[src/rtl/la_pwrseq_pkg.sv]
// Shared types for the power-domain sequencer.
// State encoding and counter sizing helpers.
package la_pwrseq_pkg;

   typedef enum logic [3:0] {
      S_OFF,
      S_UP,
      S_ACK,
      S_UNRST,
      S_UNISO,
      S_ON,
      S_CLAMP,
      S_DOWN,
      S_ERR
   } state_t;

   localparam int TIMEOUT_DEF = 255;
   localparam int CW_MIN      = 16;

   function automatic int cnt_w(input int dw);
      return (dw > CW_MIN) ? dw : CW_MIN;
   endfunction

endpackage

[src/rtl/la_pwrseq_cnt.sv]
// Loadable down-counter with zero flag.
// Shared between switch-step delay and sw_ack timeout.
module la_pwrseq_cnt
   import la_pwrseq_pkg::*;
#(
   parameter int W = 16
) (
   input  logic         clk,
   input  logic         reset,
   input  logic         load,
   input  logic [W-1:0] val,
   output logic         zero
);

   logic [W-1:0] cnt;

   // load wins; otherwise count down and park at zero
   always_ff @(posedge clk) begin
      if (reset)
         cnt <= '0;
      else if (load)
         cnt <= val;
      else if (cnt != '0)
         cnt <= cnt - W'(1);
   end

   assign zero = (cnt == '0);

endmodule

[src/rtl/la_pwrseq.sv]
// Power-domain sequencer: staged switch ramp, reset and isolation
// ordering for one switchable domain, from the always-on domain.
module la_pwrseq
   import la_pwrseq_pkg::*;
#(
   parameter int    N       = 4,
   parameter int    DW      = 8,
   parameter int    TIMEOUT = TIMEOUT_DEF,
   parameter string PROP    = "DEFAULT"
) (
   input  logic          clk,
   input  logic          reset,
   input  logic          on_req,
   input  logic [DW-1:0] dly,
   input  logic          sw_ack,
   output logic [N-1:0]  sw_en,
   output logic          dom_nreset,
   output logic          iso,
   output logic          pwr_on,
   output logic          busy,
   output logic          err
);

   localparam int            CW    = cnt_w(DW);
   localparam logic [N-1:0]  FULL  = '1;
   localparam logic [CW-1:0] TO_LD = CW'(TIMEOUT - 1);
   localparam bit            PROP_DEF = (PROP == "DEFAULT");

   // PROP is an implementation tag only; no logic depends on it
   if (!PROP_DEF) begin : g_prop_custom
   end

   state_t        state;
   state_t        state_nx;
   logic [N-1:0]  sw_en_nx;
   logic [N-1:0]  sw_up;
   logic [N-1:0]  sw_dn;
   logic          nrst_nx;
   logic          iso_nx;
   logic          pwr_nx;
   logic          busy_nx;
   logic          err_nx;
   logic          ld;
   logic [CW-1:0] ld_val;
   logic [CW-1:0] step_ld;
   logic          zero;

   // counter loads D-1 so a step lands exactly D cycles after the load
   assign step_ld = (dly == '0) ? '0 : CW'(dly - DW'(1));
   assign sw_up   = (sw_en << 1) | N'(1);
   assign sw_dn   = sw_en >> 1;

   la_pwrseq_cnt #(.W(CW)) u_cnt (
      .clk   (clk),
      .reset (reset),
      .load  (ld),
      .val   (ld_val),
      .zero  (zero)
   );

   // next-state and next-output decode
   always_comb begin
      state_nx = state;
      sw_en_nx = sw_en;
      nrst_nx  = dom_nreset;
      iso_nx   = iso;
      pwr_nx   = pwr_on;
      err_nx   = err;
      ld       = 1'b0;
      ld_val   = step_ld;
      unique case (state)
         S_OFF: begin
            if (on_req) begin
               state_nx = S_UP;
               sw_en_nx = N'(1);
               ld       = 1'b1;
            end
         end
         S_UP: begin
            if (!on_req) begin
               state_nx = S_DOWN;
               ld       = 1'b1;
            end else if (zero) begin
               ld = 1'b1;
               if (sw_en == FULL) begin
                  state_nx = S_ACK;
                  ld_val   = TO_LD;
               end else begin
                  sw_en_nx = sw_up;
               end
            end
         end
         S_ACK: begin
            if (!on_req) begin
               state_nx = S_DOWN;
               ld       = 1'b1;
            end else if (sw_ack) begin
               state_nx = S_UNRST;
               nrst_nx  = 1'b1;
            end else if (zero) begin
               state_nx = S_ERR;
               sw_en_nx = '0;
               nrst_nx  = 1'b0;
               iso_nx   = 1'b1;
               err_nx   = 1'b1;
            end
         end
         S_UNRST: begin
            state_nx = S_UNISO;
            iso_nx   = 1'b0;
            pwr_nx   = 1'b1;
         end
         S_UNISO: begin
            state_nx = S_ON;
         end
         S_ON: begin
            if (!on_req) begin
               state_nx = S_CLAMP;
               pwr_nx   = 1'b0;
               iso_nx   = 1'b1;
            end
         end
         S_CLAMP: begin
            state_nx = S_DOWN;
            nrst_nx  = 1'b0;
            ld       = 1'b1;
         end
         S_DOWN: begin
            if (zero) begin
               sw_en_nx = sw_dn;
               ld       = 1'b1;
               if (sw_dn == '0)
                  state_nx = S_OFF;
            end
         end
         S_ERR: begin
            sw_en_nx = '0;
            nrst_nx  = 1'b0;
            iso_nx   = 1'b1;
            err_nx   = 1'b1;
            if (!on_req)
               state_nx = S_OFF;
         end
         default: begin
            state_nx = S_OFF;
            sw_en_nx = '0;
            nrst_nx  = 1'b0;
            iso_nx   = 1'b1;
            pwr_nx   = 1'b0;
         end
      endcase
      busy_nx = !(state_nx == S_OFF || state_nx == S_ON ||
                  state_nx == S_ERR);
   end

   // state and registered outputs
   always_ff @(posedge clk) begin
      if (reset) begin
         state      <= S_OFF;
         sw_en      <= '0;
         dom_nreset <= 1'b0;
         iso        <= 1'b1;
         pwr_on     <= 1'b0;
         busy       <= 1'b0;
         err        <= 1'b0;
      end else begin
         state      <= state_nx;
         sw_en      <= sw_en_nx;
         dom_nreset <= nrst_nx;
         iso        <= iso_nx;
         pwr_on     <= pwr_nx;
         busy       <= busy_nx;
         err        <= err_nx;
      end
   end

endmodule
[config.mk]
export PLATFORM = ihp-sg13g2
export DESIGN_NAME = la_pwrseq
export DESIGN_NICKNAME = d
export VERILOG_FILES = /design/src/rtl/la_pwrseq_pkg.sv /design/src/rtl/la_pwrseq_cnt.sv /design/src/rtl/la_pwrseq.sv
export SDC_FILE = /design/constraint.sdc
export NUM_CORES = 1
export LEC_CHECK = 0
export BUFFER_PORTS_ARGS = -buffer_cell sg13g2_buf_2
export CELL_PAD_IN_SITES_DETAIL_PLACEMENT = 1
export CELL_PAD_IN_SITES_GLOBAL_PLACEMENT = 1
export CORE_ASPECT_RATIO = 0.7
export CORE_MARGIN = 35
export CORE_UTILIZATION = 30
export CTS_BUF_LIST = sg13g2_buf_8
export DETAILED_ROUTE_END_ITERATION = 8
export PLACE_DENSITY = 0.63
export SLEW_MARGIN = 10
export SYNTH_ARGS = -nofsm -noshare
export SYNTH_HDL_FRONTEND = slang
export SYNTH_SLANG_ARGS = --single-unit
[constraint.sdc]
create_clock -name clk -period 1.18 [get_ports clk]
set_input_delay 0.177 -clock clk [delete_from_list [all_inputs] [get_ports clk]]
set_output_delay 0.177 -clock clk [all_outputs]
set_load 0.005 [all_outputs]
==> results of run 1 <==
worst max-delay path: stages (launching register included):
cell	delay, ns
dfrbpq_2	0.18
nor4_2	0.18
nand4_1	0.13
buf_4	0.12
nor4_2	0.17
nor2_2	0.13
buf_1	0.09
a221oi_1	0.13
cell families after synthesis:
group,Yosys count
simple gates,107
compound gates,59
flops,29
buf+inv,21
xor+xnor,10
mux,4
other cells,1
per-layer routing:
layer / routed length (um) / vias up
Metal1: - / 1101
Metal2: 4364 / 903
Metal3: 3991 / 4
Metal4: 8 / 0
Metal5: 0 / -
how the worst max path moves through the flow:
stage | end | start | cells past startpoint
global placement | sw_en[2] | u_cnt.cnt[0] | 8
CTS | sw_en[3] | u_cnt.cnt[3] | 8
floorplan | busy | u_cnt.cnt[12] | 6
global route | u_cnt.cnt[2] | u_cnt.cnt[3] | 6
finish | u_cnt.cnt[2] | u_cnt.cnt[12] | 7
detailed placement | busy | u_cnt.cnt[0] | 7
final cells by class:
cell class                 instances  area share
clock buffer                       9     0.04374
clock inverter                     7    0.007850
inverter                          13     0.01458
multi-input combinational        180      0.4086
sequential                        29      0.2946
tie                               29     0.04336
timing repair buffer             111      0.1873
state kept, by name, indices dropped and copies added, names as in the netlist:
| signal | count |
|---|---|
| err | 1 |
| u_cnt.cnt | 16 |
| busy | 1 |
| state | 4 |
| pwr_on | 1 |
| dom_nreset | 1 |
| iso | 1 |
| sw_en | 4 |
timing repair:
item / in CTS / in global routing
resized for setup: 15 / 22
endpoints found under the setup margin: 27 / 28
hold buffers: 0 / 0
pin swaps: 23 / 14
setup buffers: 9 / 7
power by group through the flow:
| stage | Clock (W) | Sequential (W) | Combinational, W |
|---|---|---|---|
| 2_1_floorplan | 0 | 0.00170 | 0.000854 |
| 3_3_place_gp | 0 | 0.00168 | 0.00145 |
| 3_5_place_dp | 0 | 0.00169 | 0.00147 |
| 4_1_cts | 0.000927 | 0.00168 | 0.00156 |
| 5_1_grt | 0.000980 | 0.00170 | 0.00185 |
| 6_report | 0.000904 | 0.00168 | 0.00168 |
synth_stat cells:
cell | count | area, um^2
nand3_1 | 8 | 72.58
nor3_2 | 1 | 16.33
a21o_1 | 6 | 76.20
nor3_1 | 12 | 108.9
xnor2_1 | 9 | 130.6
a21oi_1 | 30 | 272.2
and4_1 | 1 | 14.52
nor2_2 | 3 | 32.66
nand2b_2 | 1 | 14.52
a221oi_1 | 8 | 116.1
or3_2 | 1 | 14.52
nor2_1 | 23 | 166.9
nor4_1 | 4 | 43.55
tiehi | 1 | 7.258
mux2_1 | 4 | 72.58
o21ai_1 | 11 | 99.79
nand2_1 | 15 | 108.9
and3_1 | 1 | 12.70
xor2_1 | 1 | 14.52
nand2b_1 | 11 | 99.79
or2_1 | 4 | 36.29
nor2b_1 | 5 | 45.36
nand4_1 | 2 | 21.77
or4_1 | 2 | 29.03
dfrbpq_1 | 29 | 1421
and2_1 | 5 | 45.36
or3_1 | 2 | 25.40
nor4_2 | 4 | 87.09
nand3b_1 | 1 | 12.70
or2_2 | 1 | 10.89
a22oi_1 | 4 | 43.39
buf_1 | 8 | 58.06
inv_1 | 13 | 70.76
per-stage QoR:
| step | cells | hold slack, ns |
|---|---|---|
| final | 378 | 0.1865 |
| after CTS | 374 | 0.1834 |
| after global placement | 349 | 0.2840 |
| after floorplan | 259 | 0.2654 |
| after global routing | 378 | 0.1944 |
| after detailed placement | 349 | 0.2973 |
==> impl_metrics.env, run 1 <==
export IMPL_status="finished with violations"
export IMPL_violations="setup timing"
export IMPL_metal2_usage=0.08131
export IMPL_cts_sinks=29
export IMPL_yosys_warnings=1
export IMPL_drive_above_1_share=0.2328
export IMPL_p_int_w=0.002990
export IMPL_crit_path_end_kind="flip-flop"
export IMPL_min_to="u_cnt.cnt[4]"
export IMPL_place_congestion=0.4753
export IMPL_vias=2008
export IMPL_worst_slack_ns=-0.1078
export IMPL_switching_share=0.2984
export IMPL_nets=385
export IMPL_track_usage=0.03634
export IMPL_max_slew_margin=0.8975
export IMPL_grt_use_metal3=0.06536
export IMPL_finalWirelength_um=8364
export IMPL_dieArea_mm2=0.03139
export IMPL_htreeDepth=3
export IMPL_clk_insertion_delay_late_ns=0.17
export IMPL_synth_comb_area_leader="simple AND/OR/NAND/NOR gates"
export IMPL_avgRoutedWirePerCell_um=22.13
export IMPL_metal4_usage=0
export IMPL_grt_pass1_vias=2323
export IMPL_clk_path_buf_depth=2
export IMPL_finClkSkew_ns=0.004625
export IMPL_grt_remaining_overflow=0
export IMPL_regArea_mm2=0.001430
export IMPL_die_w_um=197.3
export IMPL_tap_cells=0
export IMPL_place_ws_ns=-0.1230
export IMPL_seqPwrFrac=0.394
export IMPL_hpwlAfterDp_um=6548
export IMPL_peakVddDrop_v=0.01605
export IMPL_cts_tree="done"
export IMPL_tns_ns=-1.517
export IMPL_finalInstanceArea_mm2=0.004854
export IMPL_synthCells=231
export IMPL_final_util=0.4588
export IMPL_ios=21
export IMPL_pwr_share_clk=0.212
export IMPL_initial_core_util=0.3216
export IMPL_hold_violations=0
export IMPL_drv_cap=0
export IMPL_grt_max_degree=9
export IMPL_fin_crit_ns=1.288
export IMPL_clk_transition_reported_paths_ns=0.03
export IMPL_antenna_found_initial=0
export IMPL_drv_fanout=0
export IMPL_crit_required_ns=1.20
export IMPL_rrSetupSlack_ns=-0.11
export IMPL_grt_pass1_wl_um=13450
export IMPL_port_buffer_count=20
export IMPL_switchingPower_w=0.001272
export IMPL_tightest_slew_ns=0.2569
export IMPL_layout_common_cells="buf_1 (74), buf_2 (32), tiehi (29), dfrbpq_1 (24)"
export IMPL_cts_made_buffers=9
export IMPL_layout_commonest_cell="buf_1"
export IMPL_p_leak_nw=337.3
export IMPL_power_share_combinational=0.394
export IMPL_holdCritStartpoint="reset"
export IMPL_synthMuxAreaShare=0.02133
export IMPL_power_density_mw_per_mm2=878.3
export IMPL_synth_xor_area_share=0.04267
export IMPL_ys_types=33
export IMPL_postRouteAntennaNets=0
export IMPL_multi_input_area_mm2=0.001983
export IMPL_r2r_start="u_cnt.cnt[12]"
export IMPL_start_kind="flip-flop"
export IMPL_holdCritPathClass="primary input to flip-flop"
export IMPL_path_max_fanout=6
export IMPL_fill_cells=800
export IMPL_dpl_instance_area_mm2=0.004335
export IMPL_setup_viol=28
export IMPL_rsz0062_at_grt="true"
export IMPL_path_class="flip-flop to flip-flop"
export IMPL_slew_violations=0
export IMPL_timing_fmax_mhz=776.5
export IMPL_avgSynthCellArea_um2=14.73
export IMPL_busiest_layer="Metal2"
export IMPL_rr_worst_depth=7
export IMPL_fp_dieH_um=159.1
export IMPL_core_area_mm2=0.01058
export IMPL_post_route_period_util=1.091
export IMPL_synthToLayoutAreaGrowth_pct=42.67
export IMPL_synth_compound_area_frac=0.1786
export IMPL_initialDrtViolationCount=107
export IMPL_yosysSeqAreaShare=0.4176
export IMPL_ys_ff_latch=29
export IMPL_n_antenna_cell=0
export IMPL_avgViaCountPerCell=5.312
export IMPL_netlist_area_mm2=0.003402
export IMPL_drc=0
export IMPL_worstHoldPathCells=2
export IMPL_cp_arrival_ns=1.31
export IMPL_power_w=0.004263
export IMPL_yosys_area_share_simple=0.2997
export IMPL_cts_root_buffer="buf_8"
export IMPL_dr_pass1_iters=4
export IMPL_r2r_end="u_cnt.cnt[2]"
export IMPL_rows=22
(Power assumes the default switching activity.)
==> inputs of run 2 (changes only) <==
--- a/config.mk
+++ b/config.mk
@@ -14,6 +14,7 @@
 export CTS_BUF_LIST = sg13g2_buf_8
 export DETAILED_ROUTE_END_ITERATION = 8
 export PLACE_DENSITY = 0.63
+export SKIP_CTS_REPAIR_TIMING = 1
 export SLEW_MARGIN = 10
 export SYNTH_ARGS = -nofsm -noshare
 export SYNTH_HDL_FRONTEND = slang
==> run 2 against run 1 <==
  * Global-route usage is 0.076 points lower
  * Total power is 1.9% lower
  * Critical endpoint is now u_cnt.cnt[1]
  * Clock skew hardly changed
  * Flip-flop and latch count stayed put
  * The flow still finishes with violations (setup timing)
  * Largest cell class unchanged
  * Clock-buffer cell count stayed put
  * Largest power group unchanged
  * Hold slack better by 0.0026 ns
  * Combinational power is 5% lower
  * Non-clock buffer count is 4 lower
==> impl_metrics.env, run 2 (synthesized netlist as in run 1, its figures left out) <==
export IMPL_status="finished with violations"
export IMPL_violations="setup timing"
export IMPL_finalWirelength_um=8249
export IMPL_initial_core_util=0.3216
export IMPL_place_inst=349
export IMPL_rsz0062_at_grt="true"
export IMPL_vias=1983
export IMPL_cts_sinks=29
export IMPL_seqPwrFrac=0.402
export IMPL_final_util=0.4544
export IMPL_peakVddDrop_v=0.008074
export IMPL_holdCritPathClass="primary input to flip-flop"
export IMPL_timing_fmax_mhz=782.1
export IMPL_fin_crit_ns=1.279
export IMPL_cp_arrival_ns=1.32
export IMPL_postRouteAntennaNets=0
export IMPL_p_int_w=0.002944
export IMPL_top_regs="u_cnt.cnt (16), state (4), sw_en (4)"
export IMPL_clk_insertion_delay_late_ns=0.17
export IMPL_hold_violations=0
export IMPL_holdCritStartpoint="reset"
export IMPL_nets=381
export IMPL_synthToLayoutAreaGrowth_pct=41.28
export IMPL_layout_commonest_cell="buf_1"
export IMPL_worst_path_max_delay_cell="dfrbpq_2"
export IMPL_rr_worst_depth=8
export IMPL_layout_common_cells="buf_1 (70), buf_2 (32), tiehi (29), dfrbpq_1 (25), a21oi_1 (21)"
export IMPL_crit_family="simple AND/OR/NAND/NOR gates"
export IMPL_dpl_instance_area_mm2=0.004335
export IMPL_rrSetupSlack_ns=-0.1
export IMPL_fill_cells=798
export IMPL_path_max_fanout=4
export IMPL_rows=22
export IMPL_worst_slack_ns=-0.09853
export IMPL_p_leak_nw=340.3
export IMPL_min_to="u_cnt.cnt[5]"
export IMPL_metal4_usage=0
export IMPL_dr_pass1_iters=4
export IMPL_worstHoldPathCells=2
export IMPL_tap_cells=0
export IMPL_metal2_usage=0.07818
export IMPL_port_buffer_count=20
export IMPL_finClkSkew_ns=0.005034
export IMPL_power_share_combinational=0.381
export IMPL_drive_above_1_share=0.2246
export IMPL_path_buf_inv=2
export IMPL_cts_tree="done"
export IMPL_dieArea_mm2=0.03139
export IMPL_drc=0
export IMPL_place_ws_ns=-0.1230
export IMPL_track_usage=0.03558
export IMPL_grt_max_degree=9
export IMPL_antenna_found_initial=0
export IMPL_n_antenna_cell=0
export IMPL_busiest_layer="Metal2"
export IMPL_setup_viol=24
export IMPL_max_slew_margin=0.9115
export IMPL_clk_path_buf_depth=2
export IMPL_hpwlAfterDp_um=6548
export IMPL_fp_dieH_um=159.1
export IMPL_crit_path_end_kind="flip-flop"
export IMPL_clk_transition_reported_paths_ns=0.03
export IMPL_initialDrtViolationCount=82
export IMPL_htreeDepth=3
export IMPL_avgRoutedWirePerCell_um=22.06
export IMPL_whs_ns=0.1892
export IMPL_detail_route_wirelength_metal2_um=4266
export IMPL_switchingPower_w=0.001236
export IMPL_crit_required_ns=1.23
export IMPL_finalInstanceArea_mm2=0.004806
export IMPL_r2r_end="u_cnt.cnt[1]"
export IMPL_grt_pass1_wl_um=13140
export IMPL_post_route_period_util=1.083
export IMPL_path_cells="nor4_2, nand4_1, buf_4, nor4_2, buf_2, a21oi_2, or2_1, a21oi_2"
export IMPL_r2r_start="u_cnt.cnt[11]"
export IMPL_stdcell_count=374
export IMPL_ios=21
export IMPL_grt_use_metal3=0.06515
export IMPL_drv_fanout=0
export IMPL_die_w_um=197.3
export IMPL_switching_share=0.2957
export IMPL_drv_cap=0
export IMPL_avgViaCountPerCell=5.302
export IMPL_start_kind="flip-flop"
export IMPL_core_area_mm2=0.01058
export IMPL_largest_reg_flops=16
export IMPL_cts_made_buffers=9
export IMPL_tightest_slew_ns=0.2218
export IMPL_cts_root_buffer="buf_8"
export IMPL_grt_remaining_overflow=0
export IMPL_power_density_mw_per_mm2=869.9
export IMPL_pwr_share_clk=0.217
export IMPL_path_class="flip-flop to flip-flop"
export IMPL_grt_pass1_vias=2269
export IMPL_top_register="u_cnt.cnt"
export IMPL_place_congestion=0.4753
export IMPL_slew_violations=0
export IMPL_dr_wl_metal4_um=13
export IMPL_slowest_delay_ns=0.20
export IMPL_routed_wl_metal3_um=3968
run 2: changes by cell type in the layout (fill, tap and decap cells not counted), sizes merged:
| cell | delta |
|---|---|
| buf | -4 |
run 2: power by group through the flow:
| stage | clock (W) | combinational (W) | sequential, W |
|---|---|---|---|
| after CTS | 0.000927 | 0.00148 | 0.00168 |
| after floorplan | 0 | 0.000854 | 0.00170 |
| after detailed placement | 0 | 0.00147 | 0.00169 |
| final | 0.000906 | 0.00159 | 0.00168 |
| after global placement | 0 | 0.00145 | 0.00168 |
| after global routing | 0.000981 | 0.00177 | 0.00170 |
run 2: worst max-delay path by stage:
| stage | depth (start not counted) | endpoint | from |
|---|---|---|---|
| 2_1_floorplan | 6 | busy | u_cnt.cnt[12] |
| 3_5_place_dp | 7 | busy | u_cnt.cnt[0] |
| 6_report | 8 | u_cnt.cnt[1] | u_cnt.cnt[11] |
| 5_1_grt | 5 | u_cnt.cnt[3] | u_cnt.cnt[3] |
| 3_3_place_gp | 8 | sw_en[2] | u_cnt.cnt[0] |
| 4_1_cts | 7 | busy | u_cnt.cnt[0] |
run 2: layer usage:
layer,up-vias,share of wire
Metal1,1093,-
Metal5,-,0
Metal2,886,0.52
Metal4,0,0.0016
Metal3,4,0.48
run 2: worst register-to-register path: stages, from the launching register on:
cell and delay [ns]:
dfrbpq_2 0.20, nor4_2 0.17, nand4_1 0.13, buf_4 0.12, nor4_2 0.18, buf_2 0.15, a21oi_2 0.04, or2_1 0.12
a21oi_2 0.06
run 2: area by class of cell:
| cell class | instances | area, um^2 | share of cell area |
|---|---|---|---|
| repair buffers | 107 | 880.0 | 0.1831 |
| multi-input cells | 180 | 1967 | 0.4092 |
| tie cells | 29 | 210.5 | 0.04379 |
| clock inverters | 7 | 38.10 | 0.007928 |
| flip-flops and latches | 29 | 1428 | 0.2971 |
| inverters | 13 | 70.76 | 0.01472 |
| clock buffers | 9 | 212.3 | 0.04417 |
run 2: per-stage QoR:
step | setup TNS [ns] | power (W)
2_1_floorplan | -0.1109 | 0.002557
3_3_place_gp | -0.9500 | 0.003135
3_5_place_dp | -1.698 | 0.003155
4_1_cts | -2.052 | 0.004086
5_1_grt | -4.102 | 0.004446
6_report | -1.355 | 0.004181
==> inputs of run 3 (changes only) <==
--- a/config.mk
+++ b/config.mk
@@ -13,7 +13,7 @@
 export CORE_UTILIZATION = 30
 export CTS_BUF_LIST = sg13g2_buf_8
 export DETAILED_ROUTE_END_ITERATION = 8
-export PLACE_DENSITY = 0.63
+export PLACE_DENSITY = 0.61
 export SKIP_CTS_REPAIR_TIMING = 1
 export SLEW_MARGIN = 10
 export SYNTH_ARGS = -nofsm -noshare
==> constraint.sdc (replaced) <==
create_clock -name clk -period 1.5 [get_ports clk]
set_input_delay 0.225 -clock clk [delete_from_list [all_inputs] [get_ports clk]]
set_output_delay 0.225 -clock clk [all_outputs]
set_load 0.005 [all_outputs]
==> run 3 against run 2 <==
  * The run now ends clean
  * Total power fell by 28%
  * Clock skew is 0.00070 ns lower
  * Routed wire length is 9.3% lower
  * Clock-buffer cell count stayed put
  * Combinational power shrank 39%
  * Critical path type unchanged
==> impl_metrics.env, run 3 (synthesized netlist as in run 1, its figures left out) <==
export IMPL_grt_pass1_wl_um=11900
export IMPL_rsz0062_at_grt="false"
export IMPL_start_kind="flip-flop"
export IMPL_drive_above_1_share=0.1456
export IMPL_finClkSkew_ns=0.004331
export IMPL_holdCritPathClass="primary input to flip-flop"
export IMPL_drv_fanout=0
export IMPL_n_antenna_cell=0
export IMPL_initial_core_util=0.3216
export IMPL_grt_max_degree=9
export IMPL_status="finished clean"
export IMPL_crit_path_end_kind="flip-flop"
export IMPL_cp_arrival_ns=1.40
export IMPL_p_leak_nw=387.6
export IMPL_top_register="u_cnt.cnt"
export IMPL_routed_wl_metal3_um=4080
export IMPL_power_density_mw_per_mm2=720.9
export IMPL_path_class="flip-flop to flip-flop"
export IMPL_synthToLayoutAreaGrowth_pct=22.72
export IMPL_worst_path_max_delay_cell="and4_1"
export IMPL_cts_tree="done"
export IMPL_max_slew_margin=0.9137
export IMPL_slowest_delay_ns=0.22
export IMPL_peakVddDrop_v=0.007943
export IMPL_drv_cap=0
export IMPL_postRouteAntennaNets=0
export IMPL_crit_cells=8
export IMPL_timing_fmax_mhz=736.1
export IMPL_core_area_mm2=0.01058
export IMPL_avgViaCountPerCell=5.880
export IMPL_crit_family="simple AND/OR/NAND/NOR gates"
export IMPL_dr_pass1_iters=4
export IMPL_die_w_um=197.3
export IMPL_clk_path_buf_depth=2
export IMPL_place_ws_ns=-0.00008227
export IMPL_track_usage=0.03303
export IMPL_worstHoldPathCells=3
export IMPL_whs_ns=0.2536
export IMPL_tap_cells=0
export IMPL_path_max_fanout=6
export IMPL_setup_viol=0
export IMPL_path_cells="nor4_2, and4_1, nand2_1, a221oi_1, buf_2, buf_8, nand3_1, a21oi_1"
export IMPL_antenna_found_initial=0
export IMPL_avgRoutedWirePerCell_um=24.20
export IMPL_place_congestion=0.4773
export IMPL_fp_dieH_um=159.1
export IMPL_hpwlAfterDp_um=6086
export IMPL_drc=0
export IMPL_largest_reg_flops=16
export IMPL_clk_insertion_delay_late_ns=0.17
export IMPL_dieArea_mm2=0.03139
export IMPL_grt_remaining_overflow=0
export IMPL_initialDrtViolationCount=104
export IMPL_clk_transition_reported_paths_ns=0.02
export IMPL_finalWirelength_um=7478
export IMPL_fin_crit_ns=1.359
export IMPL_worst_slack_ns=0.1415
export IMPL_top_regs="u_cnt.cnt (16), state (4), sw_en (4)"
export IMPL_post_route_period_util=0.9057
export IMPL_grt_pass1_vias=2009
export IMPL_cts_made_buffers=9
export IMPL_vias=1817
export IMPL_cts_root_buffer="buf_8"
export IMPL_layout_common_cells="a21oi_1 (29), dfrbpq_1 (29), tiehi (29), buf_1 (24), nor2_1 (23)"
export IMPL_detail_route_wirelength_metal2_um=3371
export IMPL_rows=22
export IMPL_path_buf_inv=2
export IMPL_nets=320
export IMPL_cts_sinks=29
export IMPL_port_buffer_count=20
export IMPL_htreeDepth=3
export IMPL_slew_violations=0
export IMPL_dr_wl_metal4_um=26
export IMPL_hold_violations=0
export IMPL_rr_worst_depth=8
export IMPL_ios=21
export IMPL_crit_required_ns=1.54
export IMPL_tightest_slew_ns=0.2164
export IMPL_fill_cells=780
==> run 3: worst reg2reg max path, stage delays in order, from the launching register on <==
cell and delay [ns]:
dfrbpq_1 0.20, nor4_2 0.19, and4_1 0.22, nand2_1 0.10
a221oi_1 0.16, buf_2 0.13, buf_8 0.08, nand3_1 0.08
a21oi_1 0.08
==> run 3: worst paths after layout <==
path,from,to,slack [ns]
worst max-delay path,u_cnt.cnt[12],sw_en[3],0.14
worst min-delay path,on_req,state[3],0.25
worst max register to register,u_cnt.cnt[12],sw_en[3],0.14
worst min register to register,err,err,0.29
==> run 3: stage by stage <==
stage / utilization / std cells / setup TNS (ns) / power, W / cell area [um^2]
detailed placement: 0.3676 / 293 / -0.00008227 / 0.002288 / 3888
floorplan: - / 259 / 0 / 0.001992 / 3605
global route: 0.3947 / 309 / 0 / 0.003185 / 4175
CTS: 0.3892 / 305 / -0.003006 / 0.002999 / 4117
finish: 0.3947 / 309 / 0 / 0.003010 / 4175
global placement: 0.3676 / 293 / 0 / 0.002286 / 3888
==> run 3: metal layers <==
metal / up-vias / share of wire / global-route usage
Metal5: - / 0 / 0
Metal4: 0 / 0.0035 / 0
Metal3: 6 / 0.55 / 0.06536
Metal2: 843 / 0.45 / 0.06649
Metal1: 968 / - / -
==> run 3: where the power goes <==
| group | total, W | internal (W) | switching [W] |
|---|---|---|---|
| Clock | 0.000683 | 0.000445 | 0.000238 |
| Combinational | 0.000973 | 0.000434 | 0.000538 |
| Sequential | 0.00135 | 0.00126 | 0.0000940 |
==> run 3: area by class of cell <==
cell class / count / area (um^2) / area share
flip-flops and latches: 29 / 1421 / 0.3403
tie cells: 29 / 210.5 / 0.05041
multi-input cells: 180 / 1856 / 0.4446
clock inverters: 3 / 16.33 / 0.003911
repair buffers: 46 / 388.3 / 0.09300
inverters: 13 / 70.76 / 0.01695
clock buffers: 9 / 212.3 / 0.05085
